`config.mk`:
```
export PLATFORM = ihp-sg13g2
export DESIGN_NAME = pwm_duty_decoder
export DESIGN_NICKNAME = d
export VERILOG_FILES = /design/src/rtl/pwm_duty_decoder.sv
export SDC_FILE = /design/constraint.sdc
export NUM_CORES = 1
export LEC_CHECK = 0
export BUFFER_PORTS_ARGS = -buffer_cell sg13g2_buf_2
export CAP_MARGIN = 40
export CORE_MARGIN = 30
export CORE_UTILIZATION = 65
export DETAILED_ROUTE_END_ITERATION = 8
export GPL_ROUTABILITY_DRIVEN = 0
export PLACE_DENSITY = 0.92
export SKIP_LAST_GASP = 1
export SLEW_MARGIN = 30
export SYNTH_ARGS = -nofsm -noshare
export SYNTH_HDL_FRONTEND = slang
export SYNTH_SLANG_ARGS = --single-unit
```
`constraint.sdc`:
```
create_clock -name CLKNEXYS -period 7.6 [get_ports CLKNEXYS]
set_input_delay 1.52 -clock CLKNEXYS [delete_from_list [all_inputs] [get_ports CLKNEXYS]]
set_output_delay 1.52 -clock CLKNEXYS [all_outputs]
set_load 0.02 [all_outputs]
```
`src/rtl/pwm_duty_decoder.sv`:
```
// Receive side of the PWM link: measures the period and high time of salida_i in clock
// cycles and recovers the 0..10 duty setting with a ten-step repeated-addition divider.
module pwm_duty_decoder #(
    parameter int CW      = 20,
    parameter int TIMEOUT = 1_000_000
) (
    input  logic          CLKNEXYS,
    input  logic          MRst,
    input  logic          En_i,
    input  logic          salida_i,
    output logic [CW-1:0] period_o,
    output logic [CW-1:0] high_o,
    output logic [3:0]    duty_o,
    output logic          valid_o,
    output logic          no_signal_o,
    output logic          overrun_o
);
    localparam int            TW        = CW + 4;
    localparam logic [CW-1:0] TO_CNT    = CW'(TIMEOUT);
    localparam logic [3:0]    DIV_STEPS = 4'd10;

    typedef enum logic [1:0] {SEEK, HIGH, LOW} meas_state_t;
    typedef enum logic       {DIV_IDLE, DIV_RUN} div_state_t;

    meas_state_t   meas_q, meas_d;
    div_state_t    div_q, div_d;
    logic          sync1_q, sync1_d, sync2_q, sync2_d, prev_q, prev_d;
    logic [CW-1:0] cnt_q, cnt_d, hi_lat_q, hi_lat_d;
    logic [CW-1:0] dper_q, dper_d, dhi_q, dhi_d;
    logic [TW-1:0] tgt_q, tgt_d, acc_q, acc_d;
    logic [3:0]    k_q, k_d, step_q, step_d;
    logic [CW-1:0] period_q, period_d, high_q, high_d;
    logic [3:0]    duty_q, duty_d;
    logic          valid_q, valid_d, nosig_q, nosig_d, overrun_q, overrun_d;
    logic          rise, fall, timed_out, start, timeout;
    logic [TW:0]   acc_next;

    // Adding half a period before the division turns truncation into round-to-nearest.
    function automatic logic [TW-1:0] round_target(input logic [CW-1:0] hi,
                                                   input logic [CW-1:0] per);
        return TW'(hi) * TW'(10) + TW'(per >> 1);
    endfunction

    function automatic logic [3:0] saturate_duty(input logic [3:0] k);
        return (k > 4'd10) ? 4'd10 : k;
    endfunction

    always_comb begin
        sync1_d   = salida_i;
        sync2_d   = sync1_q;
        prev_d    = sync2_q;
        rise      = sync2_q & ~prev_q;
        fall      = ~sync2_q & prev_q;
        timed_out = (cnt_q >= TO_CNT);
        acc_next  = {1'b0, acc_q} + (TW+1)'(dper_q);

        meas_d    = meas_q;
        cnt_d     = cnt_q;
        hi_lat_d  = hi_lat_q;
        div_d     = div_q;
        dper_d    = dper_q;
        dhi_d     = dhi_q;
        tgt_d     = tgt_q;
        acc_d     = acc_q;
        k_d       = k_q;
        step_d    = step_q;
        period_d  = period_q;
        high_d    = high_q;
        duty_d    = duty_q;
        valid_d   = 1'b0;
        nosig_d   = nosig_q;
        overrun_d = overrun_q;
        start     = 1'b0;
        timeout   = 1'b0;

        if (!En_i) begin
            meas_d = SEEK;
            cnt_d  = '0;
        end else begin
            case (meas_q)
                SEEK: begin
                    if (rise) begin
                        cnt_d  = CW'(1);
                        meas_d = HIGH;
                    end else if (timed_out) begin
                        timeout = 1'b1;
                        cnt_d   = '0;
                    end else begin
                        cnt_d = cnt_q + CW'(1);
                    end
                end
                HIGH: begin
                    if (fall) begin
                        hi_lat_d = cnt_q;
                        cnt_d    = cnt_q + CW'(1);
                        meas_d   = LOW;
                    end else if (timed_out) begin
                        timeout = 1'b1;
                        cnt_d   = '0;
                        meas_d  = SEEK;
                    end else begin
                        cnt_d = cnt_q + CW'(1);
                    end
                end
                LOW: begin
                    if (rise) begin
                        start  = 1'b1;
                        cnt_d  = CW'(1);
                        meas_d = HIGH;
                    end else if (timed_out) begin
                        timeout = 1'b1;
                        cnt_d   = '0;
                        meas_d  = SEEK;
                    end else begin
                        cnt_d = cnt_q + CW'(1);
                    end
                end
                default: meas_d = SEEK;
            endcase
        end

        // The divider always takes the full ten steps so its busy window, and hence the
        // shortest period that avoids overrun, does not depend on the duty value.
        case (div_q)
            DIV_IDLE: begin
                if (start) begin
                    tgt_d  = round_target(hi_lat_q, cnt_q);
                    dper_d = cnt_q;
                    dhi_d  = hi_lat_q;
                    acc_d  = '0;
                    k_d    = '0;
                    step_d = '0;
                    div_d  = DIV_RUN;
                end
            end
            DIV_RUN: begin
                if (start) overrun_d = 1'b1;
                if (step_q == DIV_STEPS) begin
                    duty_d   = saturate_duty(k_q);
                    period_d = dper_q;
                    high_d   = dhi_q;
                    nosig_d  = 1'b0;
                    valid_d  = 1'b1;
                    div_d    = DIV_IDLE;
                end else begin
                    step_d = step_q + 4'd1;
                    if (k_q < 4'd10 && acc_next <= {1'b0, tgt_q}) begin
                        acc_d = acc_next[TW-1:0];
                        k_d   = k_q + 4'd1;
                    end
                end
            end
            default: div_d = DIV_IDLE;
        endcase

        if (timeout) begin
            nosig_d  = 1'b1;
            period_d = '0;
            high_d   = '0;
            duty_d   = sync2_q ? 4'd10 : 4'd0;
            valid_d  = 1'b1;
        end
    end

    always_ff @(posedge CLKNEXYS) begin
        if (MRst) begin
            sync1_q   <= 1'b0;
            sync2_q   <= 1'b0;
            prev_q    <= 1'b0;
            meas_q    <= SEEK;
            div_q     <= DIV_IDLE;
            cnt_q     <= '0;
            period_q  <= '0;
            high_q    <= '0;
            duty_q    <= '0;
            valid_q   <= 1'b0;
            nosig_q   <= 1'b0;
            overrun_q <= 1'b0;
        end else begin
            sync1_q   <= sync1_d;
            sync2_q   <= sync2_d;
            prev_q    <= prev_d;
            meas_q    <= meas_d;
            div_q     <= div_d;
            cnt_q     <= cnt_d;
            period_q  <= period_d;
            high_q    <= high_d;
            duty_q    <= duty_d;
            valid_q   <= valid_d;
            nosig_q   <= nosig_d;
            overrun_q <= overrun_d;
        end
    end

    always_ff @(posedge CLKNEXYS) begin
        hi_lat_q <= hi_lat_d;
        dper_q   <= dper_d;
        dhi_q    <= dhi_d;
        tgt_q    <= tgt_d;
        acc_q    <= acc_d;
        k_q      <= k_d;
        step_q   <= step_d;
    end

    assign period_o    = period_q;
    assign high_o      = high_q;
    assign duty_o      = duty_q;
    assign valid_o     = valid_q;
    assign no_signal_o = nosig_q;
    assign overrun_o   = overrun_q;
endmodule

```
`ihp-sg13g2_excerpts/config.mk`:
```
# Excerpt of ihp-sg13g2/config.mk
# A value set with ?= is a default, which the design's own settings replace.
export DONT_USE_CELLS += \
sg13g2_lgcp_1 \
sg13g2_sighold \
sg13g2_slgcp_1 \
sg13g2_dfrbp_2
export MIN_ROUTING_LAYER    ?= Metal2
export MAX_ROUTING_LAYER    ?= Metal5
```
`ihp-sg13g2_excerpts/tech.lef`:
```
# Excerpt of ihp-sg13g2/lef/sg13g2_tech.lef
LAYER Metal2
  TYPE ROUTING ;
  DIRECTION VERTICAL ;
  PITCH 0.48 ;
  WIDTH 0.20 ;
END Metal2
LAYER Metal3
  TYPE ROUTING ;
  DIRECTION HORIZONTAL ;
  PITCH 0.42 ;
  WIDTH 0.20 ;
END Metal3
LAYER Metal4
  TYPE ROUTING ;
  DIRECTION VERTICAL ;
  PITCH 0.48 ;
  WIDTH 0.20 ;
END Metal4
LAYER Metal5
  TYPE ROUTING ;
  DIRECTION HORIZONTAL ;
  PITCH 0.42 ;
  WIDTH 0.20 ;
END Metal5
# Excerpt of ihp-sg13g2/lef/sg13g2_stdcell.lef
SITE CoreSite
  CLASS CORE ;
  SIZE 0.48 BY 3.78 ;
END CoreSite
```
`ihp-sg13g2_excerpts/setRC.tcl`:
```
# Excerpt of ihp-sg13g2/setRC.tcl
# kohm/um and pF/um, for estimates until the routed wires are extracted.
set_layer_rc -layer Metal2 -resistance 2.53519E-03 -capacitance 1.69121E-04
set_layer_rc -layer Metal3 -resistance 1.54329E-03 -capacitance 1.82832E-04
set_layer_rc -layer Metal4 -resistance 6.31424E-04 -capacitance 1.66454E-04
set_layer_rc -layer Metal5 -resistance 6.84051E-04 -capacitance 8.57431E-05
set_wire_rc -signal -resistance 2.07259E-03 -capacitance 1.73072E-04
set_wire_rc -clock -resistance 2.48603E-03 -capacitance 1.44812E-04
```
`ihp-sg13g2_excerpts/cells.lib`:
```
/* An excerpt, not the whole library; the values are those that the flow read. Cells: for some kinds
   of gate, the type with the most instances after synthesis (run 1). Some cells of the worst setup
   path after layout (run 1) are included. Delay tables are given for some arcs of that path, cut to
   the rows and columns near its slews and loads. Where several tables fit an arc's edges, the
   slowest sets its delay; tables that set no delay on this path are left out. Everything else is
   left out. */
/* ihp-sg13g2/lib/sg13g2_stdcell_typ_1p20V_25C.lib */
library (sg13g2_stdcell_typ_1p20V_25C) {
  delay_model : table_lookup;
  capacitive_load_unit (1,pf);
  leakage_power_unit : "1pW";
  time_unit : "1ns";
  voltage_unit : "1V";
  nom_temperature : 25;
  nom_voltage : 1.2;
  operating_conditions (sg13g2_stdcell_typ_1p20V_25C) {
    process : 1;
    temperature : 25;
    voltage : 1.2;
  }
  lu_table_template (TIMING_DELAY_7x7ds1) {
    variable_1 : input_net_transition;
    variable_2 : total_output_net_capacitance;
  }
  cell (sg13g2_a21oi_1) {
    area : 9.072;
    cell_leakage_power : 114.477;
    pin (Y) {
      direction : "output";
      function : "!((A1*A2)+B1)";
    }
    pin (A1) {
      direction : "input";
      capacitance : 0.00301392;
    }
    pin (A2) {
      direction : "input";
      capacitance : 0.00304949;
    }
    pin (B1) {
      direction : "input";
      capacitance : 0.00287829;
    }
  }
  cell (sg13g2_a22oi_1) {
    area : 10.8486;
    pin (Y) {
      direction : "output";
      function : "!((A1*A2)+(B1*B2))";
      timing () {
        related_pin : "B1";
        timing_sense : negative_unate;
        timing_type : combinational;
        when : "(A1 * !A2)";
        cell_fall (TIMING_DELAY_7x7ds1) {
          index_1 ("0.0186, 0.0966, 0.174");
          index_2 ("0.0234, 0.039");
          values ( \
            "0.132523, 0.196442", \
            "0.169775, 0.234439", \
            "0.201356, 0.269038" \
          );
        }
      }
    }
    pin (A1) {
      direction : "input";
      capacitance : 0.00310361;
    }
    pin (A2) {
      direction : "input";
      capacitance : 0.00309569;
    }
    pin (B1) {
      direction : "input";
      capacitance : 0.00303787;
    }
    pin (B2) {
      direction : "input";
      capacitance : 0.00301539;
    }
  }
  cell (sg13g2_buf_1) {
    area : 7.2576;
    cell_leakage_power : 110.317;
    pin (X) {
      direction : "output";
      function : "A";
    }
    pin (A) {
      direction : "input";
      capacitance : 0.00226339;
    }
  }
  cell (sg13g2_dfrbpq_1) {
    area : 48.9888;
    cell_leakage_power : 510.516;
    pin (Q) {
      direction : "output";
      function : "IQ";
      timing () {
        related_pin : "CLK";
        timing_sense : non_unate;
        timing_type : rising_edge;
        cell_rise (TIMING_DELAY_7x7ds1) {
          index_1 ("0.0186, 0.0966");
          index_2 ("0.0234, 0.039");
          values ( \
            "0.221556, 0.264872", \
            "0.259702, 0.303134" \
          );
        }
      }
    }
    pin (CLK) {
      direction : "input";
      capacitance : 0.00276968;
    }
    pin (D) {
      direction : "input";
      capacitance : 0.00141962;
    }
    pin (RESET_B) {
      direction : "input";
      capacitance : 0.00508666;
    }
    ff (IQ,IQN) {
      clear : "RESET_B'";
      clocked_on : "CLK";
      next_state : "D";
    }
  }
  cell (sg13g2_nand2_1) {
    area : 7.2576;
    cell_leakage_power : 81.2456;
    pin (Y) {
      direction : "output";
      function : "!(A*B)";
    }
    pin (A) {
      direction : "input";
      capacitance : 0.00288593;
    }
    pin (B) {
      direction : "input";
      capacitance : 0.00297812;
    }
  }
  cell (sg13g2_nand3_1) {
    area : 9.072;
    pin (Y) {
      direction : "output";
      function : "!(A*B*C)";
      timing () {
        related_pin : "C";
        timing_sense : negative_unate;
        timing_type : combinational;
        cell_rise (TIMING_DELAY_7x7ds1) {
          index_1 ("0.0186, 0.0966, 0.174");
          index_2 ("0.001, 0.0234, 0.039");
          values ( \
            "0.0313866, 0.0958941, 0.139441", \
            "0.0617536, 0.139592, 0.184045", \
            "0.0792797, 0.175198, 0.224006" \
          );
        }
      }
    }
    pin (A) {
      direction : "input";
      capacitance : 0.00287977;
    }
    pin (B) {
      direction : "input";
      capacitance : 0.00300949;
    }
    pin (C) {
      direction : "input";
      capacitance : 0.00297917;
    }
  }
  cell (sg13g2_o21ai_1) {
    area : 9.072;
    cell_leakage_power : 126.64;
    pin (Y) {
      direction : "output";
      function : "!((A1+A2)*B1)";
    }
    pin (A1) {
      direction : "input";
      capacitance : 0.00337155;
    }
    pin (A2) {
      direction : "input";
      capacitance : 0.0033406;
    }
    pin (B1) {
      direction : "input";
      capacitance : 0.00320963;
    }
  }
  cell (sg13g2_or2_1) {
    area : 9.072;
    pin (X) {
      direction : "output";
      function : "(A+B)";
      timing () {
        related_pin : "A";
        timing_sense : positive_unate;
        timing_type : combinational;
        cell_fall (TIMING_DELAY_7x7ds1) {
          index_1 ("0.174, 0.3294, 0.6408");
          index_2 ("0.001, 0.0234");
          values ( \
            "0.142595, 0.209748", \
            "0.172335, 0.242905", \
            "0.213307, 0.291009" \
          );
        }
      }
    }
    pin (A) {
      direction : "input";
      capacitance : 0.00246875;
    }
    pin (B) {
      direction : "input";
      capacitance : 0.00229712;
    }
  }
  cell (sg13g2_xor2_1) {
    area : 14.5152;
    pin (X) {
      direction : "output";
      function : "(A^B)";
      timing () {
        related_pin : "A";
        timing_sense : positive_unate;
        timing_type : combinational;
        when : "!B";
        cell_rise (TIMING_DELAY_7x7ds1) {
          index_1 ("0.0966, 0.174, 0.3294");
          index_2 ("0.001, 0.0234");
          values ( \
            "0.108702, 0.241829", \
            "0.133612, 0.266107", \
            "0.170334, 0.302101" \
          );
        }
      }
    }
    pin (A) {
      direction : "input";
      capacitance : 0.00574527;
    }
    pin (B) {
      direction : "input";
      capacitance : 0.00513561;
    }
  }
}
```
Word level (Yosys, flattened, before mapping). Index checks and enable logic that the tools add are counted. W data, S select, Z words.

Flip-flop bits (word level): 189. Logic and storage cells: 98. Output and inout port bits: 47. Input bits: 4.

Reductions and logical operators: 15. Mux-type cells: 41. Equal/unequal tests: 7. Add/sub/neg operators: 5. Bitwise logic cells: 6. Order comparisons: 4. Multiply operators: 1.

Operators by type and width (count): $mux W24 (3); $mux W20 (3); $pmux W24 S2 (1); $pmux W20 S2 (1); $mux W4 (9); $add A24 B20 Y25 (1); $le A25 B24 Y1 (1); $add A24 B19 Y24 (1); $mul A20 B3 Y23 const B (1); $add A20 B1 Y20 const B (1); $ge A20 B20 Y1 const B (1); $pmux W4 S2 (2); $mux W1 (15); $reduce_and A2 Y1 (5); $add A4 B1 Y4 const B (2); $mux W2 (4); $ne A2 B2 Y1 const B (3); $pmux W2 S3 (1); $reduce_and A3 Y1 (2); $reduce_bool A2 Y1 (3); $reduce_or A2 Y1 (3); $eq A4 B4 Y1 const B (1); $gt A4 B4 Y1 const B (1); $lt A4 B4 Y1 const B (1); 8 further kinds (13).

Logic depth before layout (Yosys ltp). Gate-level depths: netlist (run 1).

Word-level depth: 7. Gate-level depth with buffers: 22. Depth with buffers taken out: 15.

Least setup slack after synthesis (run 1). Ideal clock, no wire load.

Path type: in2reg. Start point: input port En_i. End point: register k_q[0]. Path buffers: 5. Data required time: 7478 ps. Arrival: 2662 ps. Stages on the path: 12. Slack: 4816 ps. Path through: buf_1 > nand3_1 > buf_1 > nor2_1 > buf_2 > o21ai_1 > nor2_1 > a221oi_1 > buf_4 > or2_1 > buf_4 > mux2_1.

Word-level cells in the longest chain between the ends: 3.

Ends and longest elaborated chain: start: declaration (RTL line 9) `input logic En_i,`; $mux W1 (RTL line 76) `if (!En_i) begin`; $ne A2 B2 Y1 (no line); $reduce_and A3 Y1 (no line); end signal: assignment (RTL line 201) `k_q <= k_d;`; end: declaration (RTL line 31) `logic [3:0] k_q, k_d, step_q, step_d;`.

No other way between the ends. A chain may end at the register's enable or synchronous reset.

Final worst setup path (run 1).
Start point: register dper_q[11]. End point: register acc_q[0].

Word-level cells in the longest chain between the ends: 5.

Ends and longest elaborated chain: start: declaration (RTL line 29) `logic [CW-1:0] dper_q, dper_d, dhi_q, dhi_d;`; start signal: assignment (RTL line 197) `dper_q <= dper_d;`; $add A24 B20 Y25 (RTL line 55) `acc_next = {1'b0, acc_q} + (TW+1)'(dper_q);`; $le A25 B24 Y1 (RTL line 147) `if (k_q < 4'd10 && acc_next <= {1'b0, tgt_q}) begin`; $logic_and A1 B1 Y1 (RTL line 147); $ne A2 B1 Y1 (no line); $reduce_and A3 Y1 (no line); end signal: assignment (RTL line 200) `acc_q <= acc_d;`; end: declaration (RTL line 30) `logic [TW-1:0] tgt_q, tgt_d, acc_q, acc_d;`.

No other way between the ends.

The excerpt's cells in the synthesized netlist (run 1).
Instances and area: nand2_1 (count 270, area of all instances 1959.6 um^2); o21ai_1 (count 205, area of all instances 1859.8 um^2); dfrbpq_1 (count 188, area of all instances 9209.9 um^2); buf_1 (count 188, area of all instances 1364.4 um^2); a21oi_1 (count 129, area of all instances 1170.3 um^2); nand3_1 (count 89, area of all instances 807.4 um^2); xor2_1 (count 41, area of all instances 595.1 um^2); or2_1 (count 26, area of all instances 235.9 um^2); a22oi_1 (count 23, area of all instances 249.5 um^2); types not in the excerpt (28) (count 673, area of all instances 7388.2 um^2); all cells (count 1832, area of all instances 24840.1 um^2).

Slew, load and delay along the final worst setup path (run 1). Extracted parasitics: loads include the wires, and delays are computed at the effective capacitance, not at the whole load.

Path type: reg2reg. Launch clock arrival: 0.3748 ns.

Arc by arc: dfrbpq_1 (timing arc CLK->Q, transitions rise->rise, input wire delay 0.0000 ns, slew at the input 0.0310 ns, load 0.0322 pF, cell delay 0.2517 ns, output arrival 0.6265 ns); xor2_1 (timing arc A->X, transitions rise->rise, input wire delay 0.0004 ns, slew at the input 0.1358 ns, load 0.0225 pF, cell delay 0.2488 ns, output arrival 0.8757 ns); nand2_1 (timing arc A->Y, transitions rise->fall, input wire delay 0.0002 ns, slew at the input 0.2121 ns, load 0.0116 pF, cell delay 0.1386 ns, output arrival 1.0145 ns); nor3_1 (timing arc A->Y, transitions fall->rise, input wire delay 0.0002 ns, slew at the input 0.1081 ns, load 0.0135 pF, cell delay 0.2172 ns, output arrival 1.2319 ns); nand3_1 (timing arc A->Y, transitions rise->fall, input wire delay 0.0002 ns, slew at the input 0.2048 ns, load 0.0043 pF, cell delay 0.1156 ns, output arrival 1.3478 ns); o21ai_1 (timing arc A2->Y, transitions fall->rise, input wire delay 0.0000 ns, slew at the input 0.0883 ns, load 0.0502 pF, cell delay 0.4316 ns, output arrival 1.7794 ns); a221oi_1 (timing arc A1->Y, transitions rise->fall, input wire delay 0.0025 ns, slew at the input 0.5117 ns, load 0.0107 pF, cell delay 0.2517 ns, output arrival 2.0336 ns); or2_1 (timing arc A->X, transitions fall->fall, input wire delay 0.0001 ns, slew at the input 0.1904 ns, load 0.0224 pF, cell delay 0.2099 ns, output arrival 2.2436 ns); buf_1 (timing arc A->X, transitions fall->fall, input wire delay 0.0005 ns, slew at the input 0.0885 ns, load 0.0274 pF, cell delay 0.1473 ns, output arrival 2.3914 ns); mux2_1 (timing arc S->X, transitions fall->rise, input wire delay 0.0003 ns, slew at the input 0.0909 ns, load 0.0042 pF, cell delay 0.1564 ns, output arrival 2.5481 ns); nand4_1 (timing arc D->Y, transitions rise->fall, input wire delay 0.0000 ns, slew at the input 0.0366 ns, load 0.0098 pF, cell delay 0.1594 ns, output arrival 2.7076 ns); nor2_1 (timing arc A->Y, transitions fall->rise, input wire delay 0.0001 ns, slew at the input 0.1442 ns, load 0.0050 pF, cell delay 0.1000 ns, output arrival 2.8077 ns); nand3_1 (timing arc C->Y, transitions rise->fall, input wire delay 0.0000 ns, slew at the input 0.0708 ns, load 0.0122 pF, cell delay 0.1438 ns, output arrival 2.9516 ns); a21oi_1 (timing arc A2->Y, transitions fall->rise, input wire delay 0.0001 ns, slew at the input 0.1293 ns, load 0.0042 pF, cell delay 0.1103 ns, output arrival 3.0619 ns); a22oi_1 (timing arc B1->Y, transitions rise->fall, input wire delay 0.0000 ns, slew at the input 0.0698 ns, load 0.0290 pF, cell delay 0.1798 ns, output arrival 3.2418 ns); buf_1 (timing arc A->X, transitions fall->fall, input wire delay 0.0001 ns, slew at the input 0.1860 ns, load 0.0208 pF, cell delay 0.1590 ns, output arrival 3.4009 ns); buf_1 (timing arc A->X, transitions fall->fall, input wire delay 0.0001 ns, slew at the input 0.0752 ns, load 0.0254 pF, cell delay 0.1368 ns, output arrival 3.5379 ns); buf_1 (timing arc A->X, transitions fall->fall, input wire delay 0.0005 ns, slew at the input 0.0849 ns, load 0.0315 pF, cell delay 0.1549 ns, output arrival 3.6933 ns); buf_1 (timing arc A->X, transitions fall->fall, input wire delay 0.0006 ns, slew at the input 0.1036 ns, load 0.0306 pF, cell delay 0.1600 ns, output arrival 3.8538 ns); or4_1 (timing arc C->X, transitions fall->fall, input wire delay 0.0002 ns, slew at the input 0.1007 ns, load 0.0032 pF, cell delay 0.2016 ns, output arrival 4.0556 ns); nand3_1 (timing arc C->Y, transitions fall->rise, input wire delay 0.0000 ns, slew at the input 0.0424 ns, load 0.0062 pF, cell delay 0.0567 ns, output arrival 4.1122 ns).

Arrival: 4.1123 ns. Data required time: 7.8676 ns. Slack: 3.7553 ns.

==> results of run 1 <==
## power groups by stage
stage	sequential, W	combinational [W]	clock [W]
2_1_floorplan	0.00133	0.0000196	0
3_3_place_gp	0.00133	0.0000214	0
3_5_place_dp	0.00133	0.0000219	0
4_1_cts	0.00132	0.0000223	0.000958
5_1_grt	0.00132	0.0000286	0.00100
6_report	0.00132	0.0000254	0.000956
## Yosys cell counts
library cell	n
sg13g2_nand3b_1	10
sg13g2_mux2_1	41
sg13g2_nand2b_1	37
sg13g2_nor2_1	125
sg13g2_nand3_1	89
sg13g2_nor3_2	1
sg13g2_buf_1	188
sg13g2_or3_2	1
sg13g2_a21o_1	27
sg13g2_buf_2	20
sg13g2_a21o_2	2
sg13g2_tiehi	1
sg13g2_nor2_2	1
sg13g2_nor2b_2	1
sg13g2_nand2_1	270
sg13g2_buf_4	18
sg13g2_and4_1	2
sg13g2_and2_1	45
sg13g2_nor4_1	13
sg13g2_and3_1	17
sg13g2_inv_2	1
sg13g2_or3_1	6
sg13g2_nor2b_1	19
sg13g2_or2_1	26
sg13g2_xor2_1	41
sg13g2_a22oi_1	23
sg13g2_buf_16	2
sg13g2_a21oi_1	129
sg13g2_nand4_1	23
sg13g2_o21ai_1	205
sg13g2_nor3_1	36
sg13g2_dfrbpq_1	188
sg13g2_inv_1	63
sg13g2_a21oi_2	1
sg13g2_or4_1	23
sg13g2_xnor2_1	100
sg13g2_a221oi_1	37
## cell type report
cell class	count	share of cell area, %
clock inverter	4	0.0800
inverter	64	1.29
timing repair buffer	177	5.06
tie	188	5.02
clock buffer	49	5.53
sequential	188	33.9
multi-input combinational	1351	49.2
## worst paths after layout
path | from | to | slack [ns]
worst max-delay path | dper_q[11]$_DFFE_PP_ | acc_q[0]$_SDFFCE_PN0P_ | 3.76
worst min-delay path | sync1_q$_SDFF_PP0_ | prev_d$_SDFF_PP0_ | 0.28
worst max register to register | dper_q[11]$_DFFE_PP_ | acc_q[0]$_SDFFCE_PN0P_ | 3.76
worst min register to register | sync1_q$_SDFF_PP0_ | prev_d$_SDFF_PP0_ | 0.28
## logic make-up (layout without fill, tap and decap cells)
kind of cell           count (synthesis)  in the layout  synth area share [%]
other                                  1            188                0.0292
buffers and inverters                292            294                  9.05
flip-flops                           188            188                  37.1
multiplexers                          41             41                  2.99
XOR/XNOR                             141            141                  8.24
AND/OR/NAND/NOR                      745            745                  25.7
AO/OA/AOI/OAI                        424            424                  16.9
## registers in the layout, indices dropped and copies added (netlist names), 2 cells and up
name      count
meas_q        2
acc_q        24
tgt_q        23
step_q        4
cnt_q        20
hi_lat_q     20
k_q           4
dhi_q        20
period_o     20
duty_o        4
dper_q       20
high_o       20
## per-stage QoR
step / hold WS [ns] / power, W / util (%) / cells / setup slack [ns]
after floorplan: 0.246 / 0.00135 / - / 2019 / 4.82
after CTS: 0.273 / 0.00230 / 72.4 / 2021 / 3.88
after detailed placement: 0.260 / 0.00135 / 68.3 / 1968 / 3.96
final: 0.279 / 0.00230 / 72.4 / 2021 / 3.76
after global placement: 0.247 / 0.00135 / 68.3 / 1968 / 4.17
after global routing: 0.277 / 0.00235 / 72.4 / 2021 / 3.47
## critical path: stages, from the launching register on
cell	delay, ns
sg13g2_dfrbpq_1	0.25
sg13g2_xor2_1	0.25
sg13g2_nand2_1	0.14
sg13g2_nor3_1	0.22
sg13g2_nand3_1	0.12
sg13g2_o21ai_1	0.43
sg13g2_a221oi_1	0.25
sg13g2_or2_1	0.21
sg13g2_buf_1	0.15
sg13g2_mux2_1	0.16
sg13g2_nand4_1	0.16
sg13g2_nor2_1	0.10
sg13g2_nand3_1	0.14
sg13g2_a21oi_1	0.11
sg13g2_a22oi_1	0.18
sg13g2_buf_1	0.16
sg13g2_buf_1	0.14
sg13g2_buf_1	0.15
sg13g2_buf_1	0.16
sg13g2_or4_1	0.20
sg13g2_nand3_1	0.06
## layer usage
metal	vias up	GRT usage (%)	part of all wire (%)
Metal1	6487	-	-
Metal2	6160	27.9	51
Metal3	843	14.1	39
Metal4	2	0.792	9.4
Metal5	-	0	0.031
==> impl_results.rst, run 1 <==
.. list-table::
   :header-rows: 1

   * - Metric
     - Value
   * - Distinct cells, synth
     - 37
   * - Violated checks
     - max-fanout violations
   * - Synth area leaders
     - sg13g2_dfrbpq_1, sg13g2_nand2_1, sg13g2_o21ai_1
   * - Share of the synthesized area in the top cell type
     - 37.1%
   * - CP Class
     - flip-flop to flip-flop
   * - Y dimension of the die
     - 255 um
   * - CTS tree
     - done
   * - Internal power of the cells
     - 0.00195 W
   * - Half-perimeter wire length after placement
     - 37400 um
   * - Count of H-tree levels built during CTS
     - 5
   * - Final hold violations
     - 0
   * - First-pass GRT wire length
     - 81500 um
   * - Per-cell via count in the routed design
     - 6.68
   * - Total CTS buffers
     - 49
   * - Highest attainable clock frequency
     - 260 MHz
   * - Setup crit end kind
     - flip-flop
   * - Initial Utilization
     - 66.1%
   * - Fin Clk Skew
     - 0.0199 ns
   * - # DRC
     - 0
   * - Buffer cell driving the clock tree root
     - sg13g2_buf_8
   * - Grt total ovfl
     - 0
   * - Sequential fraction of the synthesis area
     - 37.1%
   * - Cts-stage hold buffer count
     - 0
   * - Width of the die
     - 255 um
   * - # setup viols final
     - 0
   * - Combined area of the multi-input logic cells
     - 13400 um^2
   * - Leading cell types in the layout, fill and taps excluded
     - sg13g2_nand2_1, sg13g2_o21ai_1, sg13g2_dfrbpq_1, sg13g2_tiehi, sg13g2_a21oi_1
   * - Outcome
     - finished with violations
   * - Sequential cell area
     - 9210 um^2
   * - Metal2 wire length
     - 26700 um
   * - Period utilisation layout
     - 50.6%
   * - Syn Std Cell Area
     - 24800 um^2
   * - I/O pin count
     - 51
   * - Reported max-cap violation count
     - 0
   * - Total non-filler cell area in the finished layout
     - 27200 um^2
   * - Maximum number of pins on one net before global-route repair
     - 17
   * - Core Area
     - 37600 um^2
   * - Worst-Skew Late Latency
     - 0.39 ns
   * - Vias
     - 13492
   * - Filler instances
     - 1635
   * - Critical Path RT
     - 7.87 ns
   * - CP Max Fanout
     - 8
   * - Transition time of the tightest slew-check pin
     - 0.529 ns
   * - Drt pass-1 iters
     - 5
   * - Post-cts sizing count
     - 0
   * - Global-route total usage across every layer
     - 10.3%
   * - Data arrival time of the critical path
     - 4.11 ns
   * - Share of cells above drive strength 1
     - 5.29%
   * - Metal4 wire length
     - 4890 um
   * - P_leak
     - 818 nW
   * - Proportion of total power due to net switching
     - 15.3%
   * - Final min period
     - 3.84 ns
   * - Initial detailed-routing violation count
     - 1189
   * - Synthesis-to-finish area growth
     - 9.50%
   * - Count of warnings emitted by yosys
     - 1
   * - Category of the worst setup path launch point
     - flip-flop
   * - Post-CTS clock slew at the launch and capture registers of the worst setup and hold paths
     - 0.03 ns
   * - Per-instance average area after synthesis
     - 13.6 um^2
   * - Number of buffers inserted by post-CTS setup repair
     - 0
   * - Post-synthesis register bit count
     - 188
   * - Wire per inst
     - 25.8 um
   * - Number of well taps
     - 0
   * - Cell type with the highest aggregate area in the netlist
     - sg13g2_dfrbpq_1
   * - Worst Hold Class
     - flip-flop to flip-flop
   * - Sequential cell fraction of total power
     - 57.3%
   * - Cell Rows
     - 51
   * - Post-DRT Antenna Nets
     - 0
   * - Switching power
     - 0.000351 W
   * - Metal3 routed wirelength
     - 20600 um
   * - Final total negative setup slack
     - 0 ns
   * - Number of cells on the worst reg-to-reg path
     - 20
   * - Wirelength, routed
     - 52100 um
   * - Number of nets in the final layout
     - 2023
   * - Max Root-Sink Buffers
     - 3
   * - Final Max Slew Viols
     - 0
   * - Relative contribution of combinational cells to total power
     - 1.1%
   * - Cell area power density
     - 84.6 nW/um^2
   * - Number of instances in the synthesized netlist
     - 1832
   * - Antenna violations before repair
     - 0
   * - Maximum resistive drop on vdd
     - 1.84 mV
   * - Leading cell type in the layout, fill and taps excluded
     - sg13g2_nand2_1
   * - Vias in the first global route
     - 12262
   * - Die area
     - 65300 um^2
   * - Number of clock sinks seen by CTS
     - 188
   * - Number of cells on the worst hold path
     - 1
   * - Buffers added on ports
     - 50
   * - RSZ-0062 raised after global routing
     - no
   * - Power share of the clock group
     - 41.6%
   * - Number of diodes
     - 0
   * - Number of max-fanout violations in the final report
     - 1
   * - Post-detailed-placement cell area
     - 25700 um^2
   * - Worst relative slew slack
     - 78.9%
No activity file was read; power rests on OpenSTA's default activity.
==> run 2, diff against run 1 <==
--- a/config.mk
+++ b/config.mk
@@ -8,10 +8,10 @@
 export BUFFER_PORTS_ARGS = -buffer_cell sg13g2_buf_2
 export CAP_MARGIN = 40
 export CORE_MARGIN = 30
-export CORE_UTILIZATION = 65
+export CORE_UTILIZATION = 63
 export DETAILED_ROUTE_END_ITERATION = 8
 export GPL_ROUTABILITY_DRIVEN = 0
-export PLACE_DENSITY = 0.92
+export PLACE_DENSITY = 0.9
 export SKIP_LAST_GASP = 1
 export SLEW_MARGIN = 30
 export SYNTH_ARGS = -nofsm -noshare
==> constraint.sdc (replaced) <==
create_clock -name CLKNEXYS -period 3.6 [get_ports CLKNEXYS]
set_input_delay 0.72 -clock CLKNEXYS [delete_from_list [all_inputs] [get_ports CLKNEXYS]]
set_output_delay 0.72 -clock CLKNEXYS [all_outputs]
set_load 0.02 [all_outputs]
==> impl_results.rst, run 2 (same netlist as run 1, synthesis figures left out) <==
.. list-table::
   :header-rows: 1

   * - Metric
     - Value
   * - Post-placement worst setup slack
     - 0.193 ns (was 3.96 ns)
   * - Outcome
     - finished with violations (unchanged)
   * - Synthesis-to-finish area growth
     - 10.2% (was 9.50%)
   * - Leading cell types in the layout, fill and taps excluded
     - sg13g2_nand2_1, sg13g2_o21ai_1, sg13g2_dfrbpq_1, sg13g2_tiehi, sg13g2_buf_1 (was sg13g2_nand2_1, sg13g2_o21ai_1, sg13g2_dfrbpq_1, sg13g2_tiehi, sg13g2_a21oi_1)
   * - Wirelength, routed
     - 50700 um (was 52100 um)
   * - Die area
     - 66900 um^2 (was 65300 um^2)
   * - Number of max-fanout violations in the final report
     - 1 (unchanged)
   * - Period utilisation layout
     - 95.0% (was 50.6%)
   * - # setup viols final
     - 0 (unchanged)
   * - Initial Utilization
     - 63.8% (was 66.1%)
   * - Transition time of the tightest slew-check pin
     - 0.667 ns (was 0.529 ns)
   * - Vias
     - 13361 (was 13492)
   * - Core Area
     - 39000 um^2 (was 37600 um^2)
   * - Setup slack of the critical path after layout
     - 0.179 ns (was 3.76 ns)
   * - Global-route total usage across every layer
     - 9.79% (was 10.3%)
   * - Cell area power density
     - 177 nW/um^2 (was 84.6 nW/um^2)
   * - Number of well taps
     - 0 (unchanged)
   * - Per-cell via count in the routed design
     - 6.55 (was 6.68)
   * - CTS tree
     - done (unchanged)
   * - Number of clock sinks seen by CTS
     - 188 (unchanged)
   * - I/O pin count
     - 51 (unchanged)
   * - Count of H-tree levels built during CTS
     - 5 (unchanged)
   * - Antenna violations before repair
     - 0 (unchanged)
   * - Tot Pwr
     - 0.00484 W (was 0.00230 W)
   * - Worst Hold Class
     - flip-flop to flip-flop (unchanged)
   * - Category of the worst setup path launch point
     - flip-flop (unchanged)
   * - Buffer cell driving the clock tree root
     - sg13g2_buf_8 (unchanged)
   * - Max Root-Sink Buffers
     - 3 (unchanged)
   * - Highest attainable clock frequency
     - 292 MHz (was 260 MHz)
   * - CP Max Fanout
     - 8 (unchanged)
   * - Max reg flops
     - 24 (unchanged)
   * - P_leak
     - 890 nW (was 818 nW)
   * - Final min period
     - 3.42 ns (was 3.84 ns)
   * - Fin Clk Skew
     - 0.00936 ns (was 0.0199 ns)
   * - Setup crit end kind
     - flip-flop (unchanged)
   * - Number of nets in the final layout
     - 2043 (was 2023)
   * - Biggest register
     - acc_q (unchanged)
   * - Initial detailed-routing violation count
     - 980 (was 1189)
   * - Share of cells above drive strength 1
     - 5.78% (was 5.29%)
   * - Y dimension of the die
     - 259 um (was 255 um)
   * - Filler instances
     - 1783 (was 1635)
   * - Cell Rows
     - 52 (was 51)
   * - Worst relative slew slack
     - 73.4% (was 78.9%)
   * - Largest registers ranked by flip-flop count
     - acc_q: 24 flops, tgt_q: 23 flops (unchanged)
   * - Buffers added on ports
     - 50 (unchanged)
   * - Final hold violations
     - 0 (unchanged)
   * - Maximum resistive drop on vdd
     - 4.94 mV (was 1.84 mV)
   * - Width of the die
     - 259 um (was 255 um)
   * - Grt total ovfl
     - 0 (unchanged)
   * - Critical Path RT
     - 3.85 ns (was 7.87 ns)
   * - Leading cell type in the layout, fill and taps excluded
     - sg13g2_nand2_1 (unchanged)
   * - Maximum number of pins on one net before global-route repair
     - 17 (unchanged)
   * - Final Max Slew Viols
     - 0 (unchanged)
   * - First-pass GRT wire length
     - 79900 um (was 81500 um)
   * - Total CTS buffers
     - 49 (unchanged)
   * - CP Class
     - flip-flop to flip-flop (unchanged)
   * - Violated checks
     - max-fanout violations (unchanged)
   * - Data arrival time of the critical path
     - 3.68 ns (was 4.11 ns)
   * - Vias in the first global route
     - 12506 (was 12262)
   * - Final cell utilization of the core
     - 70.3% (was 72.4%)
   * - Half-perimeter wire length after placement
     - 37400 um (about the same)
   * - Wire per inst
     - 24.8 um (was 25.8 um)
   * - Drt pass-1 iters
     - 5 (unchanged)
   * - Worst-Skew Late Latency
     - 0.38 ns (was 0.39 ns)
   * - Post-DRT Antenna Nets
     - 0 (unchanged)
   * - Post-CTS clock slew at the launch and capture registers of the worst setup and hold paths
     - 0.03 ns (about the same)
   * - # DRC
     - 0 (unchanged)
   * - Number of diodes
     - 0 (unchanged)
   * - Reported max-cap violation count
     - 0 (unchanged)
==> run 2: cell count changes in the layout (fill, tap and decap cells not counted), sizes merged <==
cell | before | now
buf | 226 | 246
==> run 2: stage by stage <==
step	TNS, ns	cells	cell area (um^2)	hold WS, ns
2_1_floorplan	0	2019	26200	0.246
3_3_place_gp	0	1974	25700	0.249
3_5_place_dp	0	1974	25700	0.258
4_1_cts	0	2027	27300	0.266
5_1_grt	-0.0156	2041	27400	0.279
6_report	0	2041	27400	0.264
==> run 2: power by group <==
group          switching, W  internal, W   total, W
clock network      0.000678      0.00132    0.00200
logic             0.0000423   0.00000970  0.0000522
registers        0.00000320      0.00278    0.00278
==> run 2: path summary, 6_finish.rpt <==
check,startpoint,end,slack (ns),cells after the start
setup reg to reg,dper_q[1]$_DFFE_PP_,acc_q[23]$_SDFFCE_PN0P_,0.18,20
hold / removal,sync1_q$_SDFF_PP0_,prev_d$_SDFF_PP0_,0.26,1
hold reg to reg,sync1_q$_SDFF_PP0_,prev_d$_SDFF_PP0_,0.26,1
setup / recovery,dper_q[1]$_DFFE_PP_,acc_q[23]$_SDFFCE_PN0P_,0.18,20
==> run 2: timing repair <==
item	CTS	global route
setup buffers	0	14
endpoints found under the setup margin	0	33
hold buffers	0	0
gates resized for setup	0	3
==> run 2: cell type report <==
cell class / instances / area [um^2] / share of cell area (%)
multi-input combinational: 1351 / 13400 / 48.9
sequential: 188 / 9210 / 33.6
timing repair buffer: 197 / 1540 / 5.61
clock buffer: 49 / 1500 / 5.49
tie: 188 / 1360 / 4.98
inverter: 64 / 350 / 1.28
clock inverter: 4 / 21.8 / 0.0795
==> run 2: per-layer routing <==
| layer | GRT usage, % | routed length (um) |
|---|---|---|
| Metal5 | 0 | 73 |
| Metal4 | 0.686 | 4300 |
| Metal3 | 14.2 | 20400 |
| Metal2 | 25.5 | 25900 |
==> run 2: critical path, cell delays in order (launching register included) <==
cell	delay, ns
sg13g2_dfrbpq_1	0.20
sg13g2_buf_1	0.13
sg13g2_nor2_1	0.17
sg13g2_or3_1	0.17
sg13g2_nand3_1	0.11
sg13g2_a221oi_1	0.28
sg13g2_o21ai_1	0.12
sg13g2_buf_2	0.14
sg13g2_o21ai_1	0.23
sg13g2_mux2_1	0.23
sg13g2_nor4_1	0.22
sg13g2_nand2_1	0.13
sg13g2_nor4_1	0.18
sg13g2_nand3_1	0.16
sg13g2_a21oi_1	0.11
sg13g2_a22oi_1	0.09
sg13g2_buf_2	0.14
sg13g2_buf_1	0.12
sg13g2_buf_1	0.12
sg13g2_or4_1	0.19
sg13g2_nand3_1	0.05
==> run 3, diff against run 2 <==
--- a/config.mk
+++ b/config.mk
@@ -8,10 +8,10 @@
 export BUFFER_PORTS_ARGS = -buffer_cell sg13g2_buf_2
 export CAP_MARGIN = 40
 export CORE_MARGIN = 30
-export CORE_UTILIZATION = 63
+export CORE_UTILIZATION = 41
 export DETAILED_ROUTE_END_ITERATION = 8
 export GPL_ROUTABILITY_DRIVEN = 0
-export PLACE_DENSITY = 0.9
+export PLACE_DENSITY = 0.54
 export SKIP_LAST_GASP = 1
 export SLEW_MARGIN = 30
 export SYNTH_ARGS = -nofsm -noshare
==> impl_results.rst, run 3 (same netlist as run 1, synthesis figures left out) <==
.. list-table::
   :header-rows: 1

   * - Metric
     - Value
   * - Outcome
     - finished with violations (unchanged)
   * - Violated checks
     - max-fanout violations (unchanged)
   * - Half-perimeter wire length after placement
     - 39500 um (was 37400 um)
   * - Global-route total usage across every layer
     - 7.02% (was 9.79%)
   * - Worst Hold Class
     - flip-flop to flip-flop (unchanged)
   * - Category of the worst setup path launch point
     - flip-flop (unchanged)
   * - RSZ-0062 raised after global routing
     - yes
   * - # setup viols final
     - 0 (unchanged)
   * - Endpoint of the worst setup timing path
     - tgt_q[22]$_DFFE_PP_ (was acc_q[23]$_SDFFCE_PN0P_)
   * - Period utilisation layout
     - 90.5% (was 95.0%)
   * - Post-DRT Antenna Nets
     - 0 (unchanged)
   * - Synthesis-to-finish area growth
     - 10.3% (was 10.2%)
   * - Max reg flops
     - 24 (unchanged)
   * - Critical Path RT
     - 3.86 ns (was 3.85 ns)
   * - Maximum resistive drop on vdd
     - 2.83 mV (was 4.94 mV)
   * - Final min period
     - 3.26 ns (was 3.42 ns)
   * - Antenna violations before repair
     - 0 (unchanged)
   * - Fin Clk Skew
     - 0.0126 ns (was 0.00936 ns)
   * - Y dimension of the die
     - 306 um (was 259 um)
   * - Post-CTS clock slew at the launch and capture registers of the worst setup and hold paths
     - 0.03 ns (about the same)
   * - CTS tree
     - done (unchanged)
   * - Total CTS buffers
     - 49 (unchanged)
   * - Reported max-cap violation count
     - 0 (unchanged)
   * - Final Max Slew Viols
     - 0 (unchanged)
   * - Proportion of total power due to net switching
     - 15.2% (was 15.0%)
   * - Cell area power density
     - 177 nW/um^2 (about the same)
   * - Number of nets in the final layout
     - 2048 (was 2043)
   * - Number of diodes
     - 0 (unchanged)
   * - Maximum number of pins on one net before global-route repair
     - 17 (unchanged)
   * - Number of max-fanout violations in the final report
     - 1 (unchanged)
   * - Worst-Skew Late Latency
     - 0.39 ns (was 0.38 ns)
   * - Wirelength, routed
     - 49600 um (was 50700 um)
   * - Buffers added on ports
     - 50 (unchanged)
   * - Tot Pwr
     - 0.00485 W (was 0.00484 W)
   * - Buffer cell driving the clock tree root
     - sg13g2_buf_8 (unchanged)
   * - Sequential cell fraction of total power
     - 57.3% (was 57.6%)
   * - Initial detailed-routing violation count
     - 591 (was 980)
   * - CP Max Fanout
     - 8 (unchanged)
   * - Internal power of the cells
     - 0.00411 W (about the same)
   * - Width of the die
     - 306 um (was 259 um)
   * - First-pass GRT wire length
     - 79200 um (was 79900 um)
   * - Worst setup startpoint
     - hi_lat_q[5]$_DFFE_PP_ (was dper_q[1]$_DFFE_PP_)
   * - Worst relative slew slack
     - 77.6% (was 73.4%)
   * - Filler instances
     - 3765 (was 1783)
   * - Leading cell type in the layout, fill and taps excluded
     - sg13g2_nand2_1 (unchanged)
   * - Power share of the clock group
     - 41.6% (was 41.4%)
   * - Non-Filler Instances
     - 2046 (was 2041)
   * - Relative contribution of combinational cells to total power
     - 1.0% (was 1.1%)
   * - P_leak
     - 2160 nW (was 890 nW)
   * - Number of clock sinks seen by CTS
     - 188 (unchanged)
   * - Largest registers ranked by flip-flop count
     - acc_q: 24 flops, tgt_q: 23 flops (unchanged)
   * - Number of well taps
     - 0 (unchanged)
   * - Final cell utilization of the core
     - 45.4% (was 70.3%)
   * - Data arrival time of the critical path
     - 3.52 ns (was 3.68 ns)
   * - Switching power
     - 0.000737 W (was 0.000723 W)
   * - Setup crit end kind
     - flip-flop (unchanged)
   * - Cell Rows
     - 65 (was 52)
   * - Max Root-Sink Buffers
     - 3 (unchanged)
   * - CP Class
     - flip-flop to flip-flop (unchanged)
   * - Worst reg2reg startpoint
     - hi_lat_q[5]$_DFFE_PP_ (was dper_q[1]$_DFFE_PP_)
   * - # DRC
     - 0 (unchanged)
   * - Die area
     - 93700 um^2 (was 66900 um^2)
   * - Highest attainable clock frequency
     - 307 MHz (was 292 MHz)
   * - Number of cells on the worst reg-to-reg path
     - 16 (was 20)
   * - Endpoint of the worst register-to-register path
     - tgt_q[22]$_DFFE_PP_ (was acc_q[23]$_SDFFCE_PN0P_)
   * - Final hold violations
     - 0 (unchanged)
   * - Wire per inst
     - 24.3 um (was 24.8 um)
   * - Share of cells above drive strength 1
     - 5.52% (was 5.78%)
   * - R2R Setup Slk
     - 0.34 ns (was 0.18 ns)
   * - Per-cell via count in the routed design
     - 5.95 (was 6.55)
   * - Vias in the first global route
     - 12357 (was 12506)
   * - Placed cell count
     - 1983 (was 1974)
   * - Leading cell types in the layout, fill and taps excluded
     - sg13g2_nand2_1, sg13g2_o21ai_1, sg13g2_dfrbpq_1, sg13g2_tiehi, sg13g2_buf_1 (unchanged)
   * - Biggest register
     - acc_q (unchanged)
   * - Drt pass-1 iters
     - 5 (unchanged)
   * - Post-detailed-placement cell area
     - 25800 um^2 (was 25700 um^2)
   * - Vias
     - 12177 (was 13361)
   * - Count of H-tree levels built during CTS
     - 5 (unchanged)
   * - Grt total ovfl
     - 0 (unchanged)
   * - Initial Utilization
     - 41.1% (was 63.8%)
   * - Total non-filler cell area in the finished layout
     - 27400 um^2 (about the same)
   * - Core Area
     - 60400 um^2 (was 39000 um^2)
   * - Cts-stage hold buffer count
     - 0 (unchanged)
   * - Transition time of the tightest slew-check pin
     - 0.561 ns (was 0.667 ns)
   * - I/O pin count
     - 51 (unchanged)
==> run 3: changes by cell type in the layout (fill, tap and decap cells not counted) <==
cell,before,now
sg13g2_buf_2,59,54
sg13g2_a21oi_1,128,127
sg13g2_a21oi_2,2,3
sg13g2_nor4_1,12,13
sg13g2_nor4_2,1,0
sg13g2_buf_1,138,148
==> run 3: timing repair <==
item,4_1_cts,5_1_grt
resized for setup,0,3
setup buffers,0,10
endpoints found under the hold margin,0,0
endpoints found under the setup margin,0,29
==> run 3: how the worst min path moves through the flow <==
stage	start	endpoint	slack, ns	cells past startpoint
floorplan	sync1_q$_SDFF_PP0_	prev_d$_SDFF_PP0_	0.25	1
CTS	sync1_q$_SDFF_PP0_	prev_d$_SDFF_PP0_	0.27	1
global placement	sync1_q$_SDFF_PP0_	prev_d$_SDFF_PP0_	0.25	1
detailed placement	sync1_q$_SDFF_PP0_	prev_d$_SDFF_PP0_	0.26	1
finish	sync1_q$_SDFF_PP0_	prev_d$_SDFF_PP0_	0.27	1
global route	sync1_q$_SDFF_PP0_	prev_d$_SDFF_PP0_	0.27	1
==> run 3: worst max-delay path: stages, from the launching register on <==
cell and delay, ns:
sg13g2_dfrbpq_1 0.26, sg13g2_buf_1 0.21, sg13g2_o21ai_1 0.10, sg13g2_a221oi_1 0.40, sg13g2_a21o_1 0.22, sg13g2_nand4_1 0.18
sg13g2_nand2_1 0.10, sg13g2_xnor2_1 0.19, sg13g2_or2_1 0.12, sg13g2_a21oi_1 0.09, sg13g2_a21oi_1 0.27, sg13g2_a221oi_1 0.16
sg13g2_o21ai_1 0.17, sg13g2_a22oi_1 0.17, sg13g2_nor4_1 0.27, sg13g2_xnor2_1 0.15, sg13g2_o21ai_1 0.07
==> run 3: power by group through the flow <==
stage / clock network (W) / registers [W] / logic, W
floorplan: 0 / 0.00281 / 0.0000412
global placement: 0 / 0.00281 / 0.0000470
detailed placement: 0 / 0.00281 / 0.0000474
CTS: 0.00206 / 0.00278 / 0.0000474
global route: 0.00215 / 0.00278 / 0.0000585
finish: 0.00202 / 0.00278 / 0.0000495
==> run 3: cell type report <==
cell class	count	area [um^2]	area share (%)
Sequential cell	188	9210	33.6
Timing Repair Buffer	202	1560	5.71
Inverter	64	350	1.28
Clock buffer	49	1500	5.49
Multi-Input combinational cell	1351	13400	48.9
Tie cell	188	1360	4.98
Clock inverter	4	21.8	0.0795
==> run 3: through the flow <==
stage,setup TNS [ns],hold slack [ns],setup slack [ns]
final,0,0.268,0.341
after global routing,-0.0171,0.273,-0.0171
after CTS,0,0.270,0.153
after detailed placement,0,0.260,0.196
after global placement,0,0.248,0.255
after floorplan,0,0.246,0.905
==> run 3: per-layer routing <==
metal / track usage, % / wire length [um] / up-vias
Metal5: 0 / 54 / -
Metal4: 0.0456 / 1160 / 7
Metal3: 11.7 / 22500 / 197
Metal2: 16.7 / 25900 / 5439
Metal1: - / - / 6534
